$ cat src/rtl/spi_config_sequencer.sv
// ROM-driven SPI configuration engine: walks a command ROM issuing mode-0 writes,
// read-back verifies and timed delays, then reports done/error to bring-up logic.
module spi_config_sequencer #(
    parameter int unsigned WORD_WIDTH = 32,
    parameter int unsigned ADDR_WIDTH = 8,
    parameter int unsigned NUM_CS     = 1,
    parameter int unsigned SCLK_DIV   = 2,
    parameter int unsigned CS_GAP     = 4,
    parameter bit          AUTO_START = 1'b1
) (
    input  logic                  clk,
    input  logic                  reset,
    input  logic                  start,
    output logic [ADDR_WIDTH-1:0] rom_address,
    input  logic [3:0]            rom_command,
    input  logic [WORD_WIDTH-1:0] rom_data,
    output logic                  sclk,
    output logic [NUM_CS-1:0]     cs_n,
    output logic                  mosi,
    input  logic                  miso,
    output logic                  pdn,
    output logic                  busy,
    output logic                  done,
    output logic                  error,
    output logic [ADDR_WIDTH-1:0] error_address
);

    localparam int unsigned PhaseLast = 2 * WORD_WIDTH + 1;
    localparam int unsigned PhaseW    = $clog2(PhaseLast + 1);
    localparam int unsigned GapRaw    = CS_GAP * SCLK_DIV;
    // FETCH and DECODE also keep cs_n high, so they are counted as part of the gap.
    localparam int unsigned GapCycles = (GapRaw > 2) ? GapRaw - 2 : 1;
    localparam int unsigned DelayW    = (WORD_WIDTH < 16) ? WORD_WIDTH : 16;

    localparam logic [PhaseW-1:0] PhaseLastL   = PhaseW'(PhaseLast);
    localparam logic [PhaseW-1:0] PhaseRiseEnd = PhaseW'(2 * WORD_WIDTH);
    localparam logic [31:0]       DivEnd       = 32'(SCLK_DIV - 1);
    localparam logic [31:0]       GapEnd       = 32'(GapCycles - 1);
    localparam logic [2:0]        NumCsL       = 3'(NUM_CS);

    localparam logic [1:0] OpEnd    = 2'd0;
    localparam logic [1:0] OpWrite  = 2'd1;
    localparam logic [1:0] OpVerify = 2'd2;
    localparam logic [1:0] OpDelay  = 2'd3;

    typedef enum logic [3:0] {
        StIdle, StFetch, StDecode, StShift, StGap, StDelay, StFetchExp, StCompare, StFinish
    } state_e;

    state_e                  state_q, state_d;
    logic [ADDR_WIDTH-1:0]   addr_q, addr_d;
    logic [WORD_WIDTH-1:0]   shreg_q, shreg_d;
    logic [WORD_WIDTH-1:0]   cap_q, cap_d;
    logic [PhaseW-1:0]       phase_q, phase_d;
    logic [31:0]             div_q, div_d;
    logic [31:0]             cnt_q, cnt_d;
    logic [1:0]              cs_idx_q, cs_idx_d;
    logic                    is_verify_q, is_verify_d;
    logic                    done_q, done_d;
    logic                    error_q, error_d;
    logic [ADDR_WIDTH-1:0]   err_addr_q, err_addr_d;
    logic                    auto_q, auto_d;

    logic   launch;
    logic   advance;
    state_e adv_state;

    always_ff @(posedge clk) begin
        if (reset) begin
            state_q     <= StIdle;
            addr_q      <= '0;
            shreg_q     <= '0;
            cap_q       <= '0;
            phase_q     <= '0;
            div_q       <= '0;
            cnt_q       <= '0;
            cs_idx_q    <= '0;
            is_verify_q <= 1'b0;
            done_q      <= 1'b0;
            error_q     <= 1'b0;
            err_addr_q  <= '0;
            auto_q      <= AUTO_START;
        end else begin
            state_q     <= state_d;
            addr_q      <= addr_d;
            shreg_q     <= shreg_d;
            cap_q       <= cap_d;
            phase_q     <= phase_d;
            div_q       <= div_d;
            cnt_q       <= cnt_d;
            cs_idx_q    <= cs_idx_d;
            is_verify_q <= is_verify_d;
            done_q      <= done_d;
            error_q     <= error_d;
            err_addr_q  <= err_addr_d;
            auto_q      <= auto_d;
        end
    end

    always_comb begin
        state_d     = state_q;
        addr_d      = addr_q;
        shreg_d     = shreg_q;
        cap_d       = cap_q;
        phase_d     = phase_q;
        div_d       = div_q;
        cnt_d       = cnt_q;
        cs_idx_d    = cs_idx_q;
        is_verify_d = is_verify_q;
        done_d      = done_q;
        error_d     = error_q;
        err_addr_d  = err_addr_q;
        auto_d      = auto_q;
        advance     = 1'b0;
        adv_state   = StFetch;

        launch = ((state_q == StIdle) && (start || auto_q)) || ((state_q == StFinish) && start);

        unique case (state_q)
            StIdle, StFinish: begin
                if (launch) begin
                    auto_d     = 1'b0;
                    addr_d     = '0;
                    done_d     = 1'b0;
                    error_d    = 1'b0;
                    err_addr_d = '0;
                    state_d    = StFetch;
                end
            end
            StFetch:    state_d = StDecode;
            StFetchExp: state_d = StCompare;
            StDecode: begin
                cs_idx_d    = rom_command[3:2];
                is_verify_d = (rom_command[1:0] == OpVerify);
                if ((rom_command[1:0] != OpEnd) && ({1'b0, rom_command[3:2]} >= NumCsL)) begin
                    state_d    = StFinish;
                    done_d     = 1'b1;
                    error_d    = 1'b1;
                    err_addr_d = addr_q;
                end else begin
                    unique case (rom_command[1:0])
                        OpEnd: begin
                            state_d = StFinish;
                            done_d  = 1'b1;
                        end
                        OpWrite, OpVerify: begin
                            shreg_d = rom_data;
                            phase_d = '0;
                            div_d   = '0;
                            state_d = StShift;
                        end
                        OpDelay: begin
                            if (rom_data[DelayW-1:0] == '0) begin
                                advance = 1'b1;
                            end else begin
                                cnt_d   = 32'(rom_data[DelayW-1:0]);
                                state_d = StDelay;
                            end
                        end
                        default: ;
                    endcase
                end
            end
            StShift: begin
                if (div_q == DivEnd) begin
                    div_d   = '0;
                    phase_d = phase_q + 1'b1;
                    // Even -> odd phase is the SCLK rising edge, odd -> even the falling edge.
                    if (!phase_q[0] && (phase_q < PhaseRiseEnd)) begin
                        cap_d = {cap_q[WORD_WIDTH-2:0], miso};
                    end
                    if (phase_q[0] && (phase_q < PhaseLastL)) begin
                        shreg_d = {shreg_q[WORD_WIDTH-2:0], 1'b0};
                    end
                    if (phase_q == PhaseLastL) begin
                        cnt_d   = '0;
                        state_d = StGap;
                    end
                end else begin
                    div_d = div_q + 32'd1;
                end
            end
            StGap: begin
                if (cnt_q == GapEnd) begin
                    advance   = 1'b1;
                    adv_state = is_verify_q ? StFetchExp : StFetch;
                end else begin
                    cnt_d = cnt_q + 32'd1;
                end
            end
            StDelay: begin
                if (cnt_q == 32'd1) begin
                    advance = 1'b1;
                end else begin
                    cnt_d = cnt_q - 32'd1;
                end
            end
            StCompare: begin
                if (cap_q == rom_data) begin
                    advance = 1'b1;
                end else begin
                    state_d    = StFinish;
                    done_d     = 1'b1;
                    error_d    = 1'b1;
                    err_addr_d = addr_q;
                end
            end
            default: state_d = StIdle;
        endcase

        // Running off the end of the ROM means the END marker is missing.
        if (advance) begin
            if (addr_q == '1) begin
                state_d    = StFinish;
                done_d     = 1'b1;
                error_d    = 1'b1;
                err_addr_d = '1;
            end else begin
                addr_d  = addr_q + 1'b1;
                state_d = adv_state;
            end
        end
    end

    always_comb begin
        cs_n = '1;
        for (int unsigned i = 0; i < NUM_CS; i++) begin
            if ((state_q == StShift) && (cs_idx_q == 2'(i))) begin
                cs_n[i] = 1'b0;
            end
        end
        sclk          = (state_q == StShift) && phase_q[0] && (phase_q != PhaseLastL);
        mosi          = (state_q == StShift) && shreg_q[WORD_WIDTH-1];
        pdn           = 1'b1;
        busy          = (state_q != StIdle) && (state_q != StFinish);
        done          = done_q;
        error         = error_q;
        error_address = err_addr_q;
        rom_address   = addr_q;
    end

endmodule

$ cat config.mk
export PLATFORM = ihp-sg13g2
export DESIGN_NAME = spi_config_sequencer
export DESIGN_NICKNAME = d
export VERILOG_FILES = /design/src/rtl/spi_config_sequencer.sv
export SDC_FILE = /design/constraint.sdc
export NUM_CORES = 1
export LEC_CHECK = 0
export ABC_AREA = 1
export BUFFER_PORTS_ARGS = -buffer_cell sg13g2_buf_2
export CORE_MARGIN = 20
export CORE_UTILIZATION = 50
export CTS_BUF_LIST = sg13g2_buf_8
export CTS_CLUSTER_SIZE = 4
export DETAILED_ROUTE_END_ITERATION = 7
export GPL_TIMING_DRIVEN = 0
export PLACE_DENSITY = 0.73
export SLEW_MARGIN = 30
export SYNTH_ARGS = -nofsm -noshare
export SYNTH_HDL_FRONTEND = slang
export SYNTH_SLANG_ARGS = --single-unit
$ cat constraint.sdc
create_clock -name clk -period 3.1 [get_ports clk]
set_clock_uncertainty 0.05 [all_clocks]
set_input_delay 0.155 -clock clk [delete_from_list [all_inputs] [get_ports clk]]
set_output_delay 0.155 -clock clk [all_outputs]
set_load 0.02 [all_outputs]
After elaboration in Yosys (flattened, before gate mapping)

Cells that the tools add are included.

Logic and storage cells: 151
Output and inout bits: 23
Input bits: 40
Register bits after elaboration: 161

Add/sub/neg operators: 5
$lt $le $gt $ge: 3
Muxes and demuxes: 65
Equality and inequality tests: 34
Reduce and logical (&&, ||, !) cells: 31

Operators by type and width:

| operator              | count |
|---|---|
| $mux 32               | 14 |
| $pmux 32 s2           | 2 |
| $pmux 32 s4           | 1 |
| $mux 8                | 9 |
| $add 32x1->32 const B | 2 |
| $eq 32x1->1 const B   | 2 |
| $eq 32x3->1 const B   | 1 |
| $eq 32x32->1          | 1 |
| $mux 4                | 8 |
| $sub 32x1->32 const B | 1 |
| $pmux 4 s7            | 1 |
| $pmux 8 s3            | 1 |
| $mux 7                | 3 |
| $mux 1                | 18 |
| $ne 2x2->1 const B    | 9 |
| $eq 4x3->1 const B    | 4 |
| $logic_not 16->1      | 1 |
| $lt 7x7->1 const B    | 2 |
| $pmux 7 s2            | 1 |
| $ne 3x3->1 const B    | 4 |
| $pmux 4 s3            | 1 |
| $logic_and 1x1->1     | 10 |
| $mux 3                | 3 |
| $add 8x1->8 const B   | 1 |
| 28 further kinds      | 38 |

Logic depth before layout (Yosys ltp)

Gate-level depths: netlist of the first run.

Word-level depth: 7
Gate-level depth with buffers: 24
Gate-level depth less buffers: 24

Least setup slack after synthesis of the first run

Ideal clock, no wire load.

Path type: register -> register
Start: reg cnt_q[2]
End: reg cnt_q[29]
Path buffers: 1
Required time: 2.928 ns
Clock period less this slack: 2.408 ns
Path slack: 0.692 ns
Stages on the path, launching flop included: 18
Arrival time: 2.236 ns
Setup time: 0.122 ns
Cell sequence: dfrbpq_1 > buf_16 > inv_8 > nor3_2 > nand4_1 > nor3_2 > nand4_1 > nor3_2 > nand4_1 > nor3_2 > nand4_1 > nor3_2 > nand3_1 > nor3_2 > inv_1 > nand2_1 > nand3_1 > a21oi_2

Cells in the longest elaborated chain, start to end: 3
Elaborated cells between the ends (all ways): 10
Classes of those cells: add/sub: 2; eq/ne: 4; mux: 3; reduce/logical: 1

RTL lines:

| item                                            | line | text |
|---|---|---|
| from (decl)                                     | 56   | `logic [31:0] cnt_q, cnt_d;` |
| from (signal assigned)                          | 90   | `cnt_q <= cnt_d;` |
| $sub 32x1->32 (tied with other cells)           | 195  | `cnt_d = cnt_q - 32'd1;` |
| $mux 32 (tied with other cells)                 | 192  | `if (cnt_q == 32'd1) begin` |
| $pmux 32 s4 or $reduce_and 8->1 (tied branches) | -    |  |

Several ways; a longest one is shown, not always the timed one. The select of a mux whose other input is x is not followed.
A chain may end at the register's enable or synchronous reset.

Worst setup path in the final report of the first run

Start: reg cnt_q[1]
End: reg cnt_q[29]

The elaborated chain is that of the path after synthesis.

==> flow_metrics.py, run 1 <==
metrics = {
    "worst_setup_path": {
        "ff2ff_path_depth": 18,
        "worstPathArrival_ns": 3.00,
        "worstSetupStartpointType": "flip-flop",
        "r2r_start": "cnt_q[1]$_SDFFE_PP0P_",
        "reg2reg_slack_ns": 0.23,
        "end_kind": "flip-flop",
        "path_max_fanout": 5,
        "cp.required_ns": 3.23,
        "critical_path_class": "reg -> reg",
        "r2r_end": "cnt_q[29]$_SDFFE_PP0P_",
    },
    "timing": {
        "max_slew_margin": 0.840,
        "finalSetupViolCount": 0,
        "fin_crit_sh": 0.925,
        "fin_crit_ns": 2.87,
        "drv_fanout": 1,
        "max_freq_mhz": 349,
        "hold_violations": 0,
        "slew_violations": 0,
        "max_slew.worst_pin.slew_ns": 0.400,
    },
    "place": {
        "portBuffers": 60,
        "postPlaceCellArea_sq_um": 19100,
        "dp_hpwl_um": 29300,
        "gp_congestion": 0.520,
    },
    "layout": {
        "finalInstanceArea_sq_um": 20400,
        "antennaDiodeCount": 0,
        "utilization": 0.610,
        "syn_to_final_growth_pct": 19.7,
        "final_nets": 1590,
        "drive_above_1_share": 0.0897,
        "final_cell_mix": "a21oi_1, inv_1, tiehi",
        "final_common_cell": "a21oi_1",
        "num-fill-cells": 1828,
    },
    "pwr": {
        "p_int_w": 0.00473,
        "p_sw_frac": 0.254,
        "p_per_area_nw_per_um2": 312,
        "ir_worst_vdd_mv": 7.52,
        "combPwrFrac": 0.207,
        "leakage_nw": 900,
        "power_frac_clock": 0.284,
        "power.switching_w": 0.00161,
        "seqPwrFrac": 0.509,
    },
    "global_route": {
        "grt_overflow_total": 0,
        "grt_max_degree": 17,
        "antenna_found_initial": 0,
        "grtUsageTotal": 0.0976,
        "grt_pass1_wl_um": 58400,
        "grt_pass1_vias": 9024,
    },
    "run_status": {
        "violations": "max-fanout violations",
        "outcome": "finished with violations",
    },
    "min_path": {
        "min_path_type": "in -> reg",
        "hold_path_end": "cap_q[0]$_SDFFE_PP0P_",
        "min-delay-start": "miso",
        "holdPathStages": 3,
    },
    "logic_synthesis": {
        "synthMuxAreaShare": 0,
        "yosysTopAreaCellShare": 0.464,
        "synth_top_area_cell": "dfrbpq_1",
        "syn_area_sq_um": 17000,
        "synth_comb_area_leader": "simple AND/OR/NAND/NOR gates",
        "syn_inst": 1215,
        "synthSimpleGateAreaFrac": 0.215,
        "synth-xor-area-share": 0.0393,
        "syn_area_per_cell_sq_um": 14.0,
        "synth_area_leaders": "dfrbpq_1, a21oi_1, o21ai_1",
        "ys.warnings.count": 1,
        "ys_seq_elements": 161,
        "synth-compound-area-share": 0.197,
        "ys_seq_area_frac": 0.464,
        "synthDistinctLibCells": 32,
    },
    "route": {
        "wl_metal4_um": 1930,
        "drt_iter0_drc": 435,
        "vias_per_cell": 5.95,
        "top_layer_used": "Metal5",
        "drc": 0,
        "ant_nets": 0,
        "wl_per_cell_um": 24.1,
        "wl_metal2_um": 18800,
        "wl_metal3_um": 16500,
        "drtPass1Iterations": 4,
        "dr_total_vias": 9220,
        "drt-total-wl_um": 37300,
    },
    "floorplanning": {
        "dieHeight_um": 224,
        "initial_utilization": 0.510,
        "row_count": 48,
        "core_area_sq_um": 33400,
        "die_area_sq_um": 50400,
        "die_w_um": 224,
        "design.portCount": 63,
        "num_tap_cells": 0,
    },
    "clock_tree": {
        "cts.sinks": 161,
        "cts_tree": "built",
        "cts_made_buffers": 49,
        "path_clk_slew_ns": 0.03,
        "clk_latency_ns": 0.31,
        "clock-root-buffer": "buf_8",
        "cts_max_path_buffers": 3,
        "htreeDepth": 5,
    },
    "job": {
        "maxCapViolCount": 0,
    },
}
==> sequential cells by signal, summed over array words and instances (netlist names) <==
| name | count |
|---|---|
| auto_q | 1 |
| cap_q | 32 |
| cnt_q | 32 |
| cs_idx_q | 2 |
| div_q | 32 |
| done | 1 |
| error | 1 |
| error_address | 8 |
| is_verify_q | 1 |
| phase_q | 7 |
| rom_address | 8 |
| shreg_q | 32 |
| state_q | 4 |
==> logic make-up after synthesis <==
logic type,count (synthesis)
simple gates,433
compound gates,344
buf+inv,230
flops,161
xor+xnor,46
other cells,1
==> critical path, cell delays in order, from the launching register on <==
cell and delay, ns:
dfrbpq_1 0.24, nand2_2 0.10, nor3_2 0.10, nand4_1 0.20, nor3_2 0.18, nand4_1 0.25
nor3_2 0.14, nand4_1 0.13, buf_2 0.12, nor3_2 0.13, nand4_1 0.14, buf_2 0.12
nor3_2 0.15, nand3_1 0.19, nor3_2 0.18, inv_1 0.08, nand2_1 0.04, nand3_1 0.10
a21oi_2 0.08
==> synth_stat cells, drive strengths merged <==
| cell type | n |
|---|---|
| buf | 65 |
| and3 | 2 |
| inv | 165 |
| nand3b | 1 |
| dfrbpq | 161 |
| nor2 | 122 |
| nand4 | 20 |
| o21ai | 107 |
| a22oi | 17 |
| nor2b | 28 |
| nor3 | 32 |
| nor4 | 21 |
| tiehi | 1 |
| a221oi | 35 |
| and2 | 3 |
| xor2 | 23 |
| or4 | 1 |
| xnor2 | 23 |
| a21oi | 183 |
| nand3 | 56 |
| a21o | 2 |
| nand2b | 15 |
| or2 | 1 |
| nand2 | 131 |
==> repair_timing <==
action                                  CTS  global route
hold endpoints to repair                  0             1
resized for setup                         0             1
setup buffers                             0             8
hold buffers                              0             1
endpoints found under the setup margin    0             6
==> worst max-delay path by stage <==
stage,from,endpoint,slack (ns),depth (start not counted)
3_3_place_gp,cnt_q[2]$_SDFFE_PP0P_,cnt_q[29]$_SDFFE_PP0P_,0.22,17
5_1_grt,cnt_q[1]$_SDFFE_PP0P_,cnt_q[29]$_SDFFE_PP0P_,-0.04,18
3_5_place_dp,cnt_q[2]$_SDFFE_PP0P_,cnt_q[29]$_SDFFE_PP0P_,0.15,17
4_1_cts,cnt_q[2]$_SDFFE_PP0P_,cnt_q[29]$_SDFFE_PP0P_,0.12,17
2_1_floorplan,cnt_q[2]$_SDFFE_PP0P_,cnt_q[29]$_SDFFE_PP0P_,0.69,17
6_report,cnt_q[1]$_SDFFE_PP0P_,cnt_q[29]$_SDFFE_PP0P_,0.23,18
==> per-stage QoR <==
step	cells	hold WS (ns)	power [W]	setup WS (ns)	setup TNS, ns
after floorplan	1376	0.220	0.00412	0.692	0
after global placement	1436	0.230	0.00445	0.222	0
after detailed placement	1490	0.238	0.00454	0.150	0
after CTS	1540	0.00218	0.00634	0.123	0
after global routing	1549	0.0148	0.00661	-0.0366	-0.0366
final	1549	0.0208	0.00635	0.232	0
==> routing by layer <==
metal | global-route usage | vias up
Metal5 | 0 | -
Metal4 | 0.00156 | 2
Metal3 | 0.154 | 331
Metal2 | 0.244 | 4158
Metal1 | - | 4729
==> power groups by stage <==
stage	Combinational [W]	Clock [W]	Sequential, W
after floorplan	0.000892	0	0.00323
after global placement	0.00120	0	0.00325
after detailed placement	0.00128	0	0.00325
after CTS	0.00129	0.00181	0.00323
after global routing	0.00146	0.00191	0.00325
final	0.00131	0.00180	0.00323
==> layout make-up <==
class                      count  area [sq um]  area share
sequential                   161          7890       0.387
timing repair buffer         123          1010      0.0498
clock buffer                  49          1160      0.0568
inverter                     165           916      0.0450
buffer                        65           517      0.0254
multi-input combinational    823          7690       0.378
tie                          162          1180      0.0577
clock inverter                 1          5.44    0.000267
No activity file was read; power rests on OpenSTA's default activity.
==> inputs of run 2 (changes only) <==
--- a/config.mk
+++ b/config.mk
@@ -7,5 +7,5 @@
 export LEC_CHECK = 0
 export ABC_AREA = 1
-export BUFFER_PORTS_ARGS = -buffer_cell sg13g2_buf_2
+export BUFFER_PORTS_ARGS = -buffer_cell sg13g2_buf_4
 export CORE_MARGIN = 20
 export CORE_UTILIZATION = 50
--- a/constraint.sdc
+++ b/constraint.sdc
@@ -3,3 +3,3 @@
 set_input_delay 0.155 -clock clk [delete_from_list [all_inputs] [get_ports clk]]
 set_output_delay 0.155 -clock clk [all_outputs]
-set_load 0.02 [all_outputs]
+set_load 0.05 [all_outputs]
==> run 2 against run 1 <==
Effect of this change:
- the run still ends with max-fanout violations unresolved
- routed wire length is 0.32% higher
- critical path depth is 1 higher
- setup slack worse by 0.010 ns
- first-iteration DRC count is 8.5% higher
- utilization is 1.1 points higher
- global-route usage is 0.095 points higher
- power is 0.51% higher
- register-to-register slack hardly changed
- die area stayed put
- flip-flop and latch count stayed put
- sequential power hardly changed
- design area is 1.8% higher
- largest power group unchanged
- highest routed layer is now Metal4
==> flow_metrics.py, run 2 (same netlist as run 1, synthesis figures left out) <==
metrics = {
    "clock_tree": {
        "path_clk_slew_ns": 0.03,
        "htreeDepth": 5,
        "cts.sinks": 161,
        "clk_latency_ns": 0.31,
        "cts_tree": "built",
        "clock-root-buffer": "buf_8",
        "cts_made_buffers": 49,
        "cts_max_path_buffers": 3,
    },
    "worst_setup_path": {
        "r2r_start": "cnt_q[2]$_SDFFE_PP0P_",
        "critPathMaxStageDelay_ns": 0.26,
        "cp.required_ns": 3.23,
        "reg2reg_slack_ns": 0.22,
        "cp_top_family": "simple AND/OR/NAND/NOR gates",
        "path_max_fanout": 6,
        "slowest_stage": "nand4_1",
        "critical_path_class": "reg -> reg",
        "startpoint": "cnt_q[2]$_SDFFE_PP0P_",
        "crit_chain": "buf_16, inv_8, nor3_2, nand4_1, nor3_2, nand4_1, nor3_2, nand4_1, buf_2, nor3_2, nand4_1, buf_2, nor3_2, nand3_1, nor3_2, inv_1, nand2_1, nand3_1, a21oi_2",
        "r2r_end": "cnt_q[29]$_SDFFE_PP0P_",
        "ff2ff_path_depth": 19,
        "cp-endpoint": "cnt_q[29]$_SDFFE_PP0P_",
        "worst-path-stages": 19,
        "worstPathArrival_ns": 3.01,
        "cp_num_buf_inv": 5,
        "worstSetupStartpointType": "flip-flop",
        "crit_top_cell": "nor3_2",
        "end_kind": "flip-flop",
    },
    "layout": {
        "final_cell_mix": "a21oi_1, inv_1, tiehi",
        "drive_above_1_share": 0.0908,
        "final_nets": 1594,
        "syn_to_final_growth_pct": 21.8,
        "antennaDiodeCount": 0,
        "finalInstanceArea_sq_um": 20700,
        "final_common_cell": "a21oi_1",
        "utilization": 0.621,
        "num-fill-cells": 1793,
    },
    "pwr": {
        "p_sw_frac": 0.255,
        "p_int_w": 0.00475,
        "p_per_area_nw_per_um2": 308,
        "power_frac_clock": 0.282,
        "combPwrFrac": 0.211,
        "ir_worst_vdd_mv": 4.49,
        "seqPwrFrac": 0.507,
        "total_power_w": 0.00638,
        "power.switching_w": 0.00163,
        "leakage_nw": 884,
    },
    "route": {
        "wl_metal2_um": 19300,
        "drtPass1Iterations": 4,
        "drc": 0,
        "drt_iter0_drc": 472,
        "wl_per_cell_um": 24.1,
        "drt-total-wl_um": 37400,
        "wl_metal3_um": 16300,
        "dr_total_vias": 9237,
        "ant_nets": 0,
        "vias_per_cell": 5.95,
        "wl_metal4_um": 1810,
    },
    "floorplanning": {
        "die_w_um": 224,
        "core_area_sq_um": 33400,
        "die_area_sq_um": 50400,
        "row_count": 48,
        "num_tap_cells": 0,
        "dieHeight_um": 224,
        "design.portCount": 63,
        "initial_utilization": 0.510,
    },
    "timing": {
        "fin_crit_ns": 2.88,
        "max_slew.worst_pin.slew_ns": 0.367,
        "slew_violations": 0,
        "fin_ws_ns": 0.222,
        "hold_violations": 0,
        "max_slew_margin": 0.854,
        "max_freq_mhz": 347,
        "drv_fanout": 1,
        "finalSetupViolCount": 0,
        "fin_crit_sh": 0.928,
    },
    "global_route": {
        "grt_max_degree": 17,
        "grt_pass1_vias": 8988,
        "grt_overflow_total": 0,
        "grt_pass1_wl_um": 58800,
        "antenna_found_initial": 0,
        "grtUsageTotal": 0.0986,
    },
    "run_status": {
        "outcome": "finished with violations",
        "violations": "max-fanout violations",
    },
    "place": {
        "postPlaceCellArea_sq_um": 19400,
        "place_ws_ns": 0.132,
        "portBuffers": 60,
        "gp_congestion": 0.522,
        "dp_hpwl_um": 29500,
    },
    "min_path": {
        "min_path_type": "in -> reg",
        "holdPathStages": 3,
    },
    "job": {
        "maxCapViolCount": 0,
    },
}
## run 2: changes by cell type in the layout (fill, tap and decap cells not counted), sizes merged
| cell | delta |
|---|---|
| buf | +4 |
## run 2: worst register-to-register path: cells and delay by family (launching register included)
family	cells	stage delay, ns
flops	1	0.21
compound gates	1	0.08
simple gates	13	1.97
buf+inv	5	0.45
## run 2: metrics by stage
| stage | hold WS [ns] | std cells | setup TNS (ns) |
|---|---|---|---|
| global route | 0.00297 | 1553 | -0.0852 |
| finish | 0.0212 | 1553 | 0 |
| detailed placement | 0.241 | 1490 | 0 |
| floorplan | 0.220 | 1376 | 0 |
| CTS | 0.00143 | 1541 | 0 |
| global placement | 0.231 | 1436 | 0 |
## run 2: how the worst min path moves through the flow
stage / start / endpoint / slack, ns
6_report: rom_command[2] / cs_idx_q[0]$_SDFFE_PP0P_ / 0.02
5_1_grt: rom_command[2] / cs_idx_q[0]$_SDFFE_PP0P_ / 0.003
4_1_cts: rom_command[2] / cs_idx_q[0]$_SDFFE_PP0P_ / 0.001
3_5_place_dp: cs_idx_q[0]$_SDFFE_PP0P_ / cs_idx_q[0]$_SDFFE_PP0P_ / 0.24
3_3_place_gp: cs_idx_q[0]$_SDFFE_PP0P_ / cs_idx_q[0]$_SDFFE_PP0P_ / 0.23
2_1_floorplan: cs_idx_q[1]$_SDFFE_PP0P_ / cs_idx_q[1]$_SDFFE_PP0P_ / 0.22
## run 2: power by group through the flow
stage	sequential, W	combinational, W	clock, W
floorplan	0.00324	0.000905	0
global placement	0.00325	0.00123	0
detailed placement	0.00326	0.00132	0
CTS	0.00323	0.00133	0.00181
global route	0.00325	0.00150	0.00191
finish	0.00323	0.00135	0.00180
## run 2: what timing repair did
item,CTS,global route
setup buffers,0,12
resized for setup,0,3
setup endpoints to repair,0,6
hold endpoints to repair,1,0
hold buffers,1,0
## run 2: per-layer routing
layer	vias up	part of all wire	GRT usage
Metal4	0	0.048	0.00295
Metal1	4749	-	-
Metal5	-	0	0
Metal3	327	0.44	0.153
Metal2	4161	0.51	0.250
## run 2: cell type report
type	count	area, sq um	share of cell area
clock inverter	1	5.44	0.000263
sequential	161	7890	0.381
timing repair buffer	127	1370	0.0661
buffer	65	517	0.0250
tie	162	1180	0.0567
clock buffer	49	1160	0.0558
inverter	165	916	0.0442
multi-input combinational	823	7700	0.371
==> inputs of run 3 (changes only) <==
Settings changed: CTS_BUF_LIST sg13g2_buf_8 to sg13g2_buf_16.
==> run 3 against run 2 <==
Effect of this change:
- the flow still finishes with violations (max-fanout violations)
- routed wire length up 2.9%
- sequential power barely moved
- setup slack got worse by 0.037 ns
- critical endpoint unchanged
- critical path type unchanged
- largest power group unchanged
==> flow_metrics.py, run 3 (same netlist as run 1, synthesis figures left out) <==
metrics = {
    "timing": {
        "max_slew_margin": 0.852,
        "rsz0062_at_grt": "yes",
        "slew_violations": 0,
        "hold_violations": 0,
        "fin_crit_sh": 0.940,
        "fin_setup_tns_ns": 0,
        "max_slew.worst_pin.slew_ns": 0.370,
        "finalSetupViolCount": 0,
        "drv_fanout": 1,
        "max_freq_mhz": 343,
        "fin_crit_ns": 2.91,
        "fin_ws_ns": 0.186,
    },
    "clock_tree": {
        "cts_tree": "built",
        "clock-root-buffer": "buf_16",
        "clk_latency_ns": 0.29,
        "path_clk_slew_ns": 0.02,
        "htreeDepth": 5,
        "cts.sinks": 161,
        "cts_max_path_buffers": 3,
        "cts_made_buffers": 49,
    },
    "worst_setup_path": {
        "end_kind": "flip-flop",
        "critical_path_class": "reg -> reg",
        "worstSetupStartpointType": "flip-flop",
        "cp.required_ns": 3.21,
        "path_max_fanout": 6,
        "worstPathArrival_ns": 3.02,
    },
    "route": {
        "wl_per_cell_um": 24.8,
        "drt_iter0_drc": 489,
        "wl_metal2_um": 19800,
        "dr_total_vias": 9446,
        "vias_per_cell": 6.07,
        "drc": 0,
        "ant_nets": 0,
        "wl_metal4_um": 2290,
        "wl_metal3_um": 16400,
        "drtPass1Iterations": 4,
        "drt-total-wl_um": 38500,
    },
    "place": {
        "place_ws_ns": 0.132,
        "gp_congestion": 0.522,
        "dp_hpwl_um": 29500,
        "dp_cells": 1490,
        "portBuffers": 60,
    },
    "floorplanning": {
        "core_area_sq_um": 33400,
        "row_count": 48,
        "num_tap_cells": 0,
        "die_area_sq_um": 50400,
        "design.portCount": 63,
        "initial_utilization": 0.510,
        "dieHeight_um": 224,
        "die_w_um": 224,
    },
    "min_path": {
        "min_path_type": "in -> reg",
    },
    "layout": {
        "stdcell_count": 1555,
        "antennaDiodeCount": 0,
        "drive_above_1_share": 0.0913,
        "final_nets": 1596,
        "final_common_cell": "a21oi_1",
        "num-fill-cells": 1682,
        "syn_to_final_growth_pct": 28.3,
        "final_cell_mix": "a21oi_1, inv_1, tiehi",
    },
    "global_route": {
        "grt_pass1_wl_um": 59900,
        "antenna_found_initial": 0,
        "grt_pass1_vias": 9040,
        "grt_max_degree": 17,
        "grt_use_metal4": 0.00391,
        "grtUsageTotal": 0.101,
        "grt_overflow_total": 0,
        "busiest_layer": "Metal2",
        "grt_util_metal3": 0.154,
        "use_metal2": 0.258,
    },
    "run_status": {
        "violations": "max-fanout violations",
        "outcome": "finished with violations",
    },
    "pwr": {
        "p_per_area_nw_per_um2": 354,
        "ir_worst_vdd_mv": 10.3,
        "leakage_nw": 856,
    },
    "job": {
        "maxCapViolCount": 0,
    },
}
[run 3: changes by cell type in the layout (fill, tap and decap cells not counted)]
cell           change
buf_8             -49
nor2_1             -1
dlygate4sd3_1      +1
buf_1              +1
nor2_2             +1
buf_16            +49
[run 3: final timing paths]
| check | start | to | slack, ns | cells after the start |
|---|---|---|---|---|
| max | cnt_q[2]$_SDFFE_PP0P_ | cnt_q[29]$_SDFFE_PP0P_ | 0.19 | 19 |
| min | miso | cap_q[0]$_SDFFE_PP0P_ | 0.03 | 3 |
| min reg2reg | cs_idx_q[0]$_SDFFE_PP0P_ | cs_idx_q[0]$_SDFFE_PP0P_ | 0.25 | 2 |
| max reg2reg | cnt_q[2]$_SDFFE_PP0P_ | cnt_q[29]$_SDFFE_PP0P_ | 0.19 | 19 |
[run 3: power breakdown]
group | internal, W | switching [W]
Clock | 0.00229 | 0.000832
Sequential | 0.00314 | 0.0000966
Combinational | 0.000457 | 0.000898
Total | 0.00589 | 0.00183
[run 3: repair_timing]
action | 4_1_cts | 5_1_grt
endpoints found under the setup margin | 0 | 7
setup buffers | 0 | 13
resized for setup | 0 | 4
endpoints found under the hold margin | 2 | 0
hold buffers | 2 | 0
[run 3: layout make-up]
class	instances	area, sq um	share of cell area
repair buffers	129	1390	0.0639
clock buffers	49	2220	0.102
clock inverters	1	5.44	0.000249
inverters	165	916	0.0420
flip-flops and latches	161	7890	0.361
multi-input cells	823	7700	0.353
plain buffers	65	517	0.0237
tie cells	162	1180	0.0539
[run 3: per-stage QoR]
| step | util | hold WS [ns] | instance area [sq um] | power [W] |
|---|---|---|---|---|
| 6_report | 0.654 | 0.0294 | 21800 | 0.00771 |
| 5_1_grt | 0.654 | 0.0249 | 21800 | 0.00799 |
| 3_5_place_dp | 0.583 | 0.241 | 19400 | 0.00457 |
| 3_3_place_gp | 0.571 | 0.231 | 19100 | 0.00448 |
| 4_1_cts | 0.651 | 0.00675 | 21700 | 0.00771 |
| 2_1_floorplan | - | 0.220 | 18200 | 0.00414 |
[run 3: layer usage]
layer,vias to the layer above,share of wire
Metal5,-,0.0014
Metal4,8,0.060
Metal3,392,0.43
Metal2,4290,0.51
Metal1,4756,-
[run 3: worst max-delay path, stage by stage (launching register included)]
cell and delay [ns]:
dfrbpq_1 0.21, buf_16 0.10, inv_8 0.03, nor3_2 0.11, nand4_1 0.22, nor3_2 0.18, nand4_1 0.27, nor3_2 0.14
nand4_1 0.17, buf_2 0.13, nor3_2 0.13, nand4_1 0.14, buf_2 0.11, nor3_2 0.13, nand3_1 0.19, nor3_2 0.18
inv_1 0.08, nand2_1 0.05, nand3_1 0.09, a21oi_2 0.08
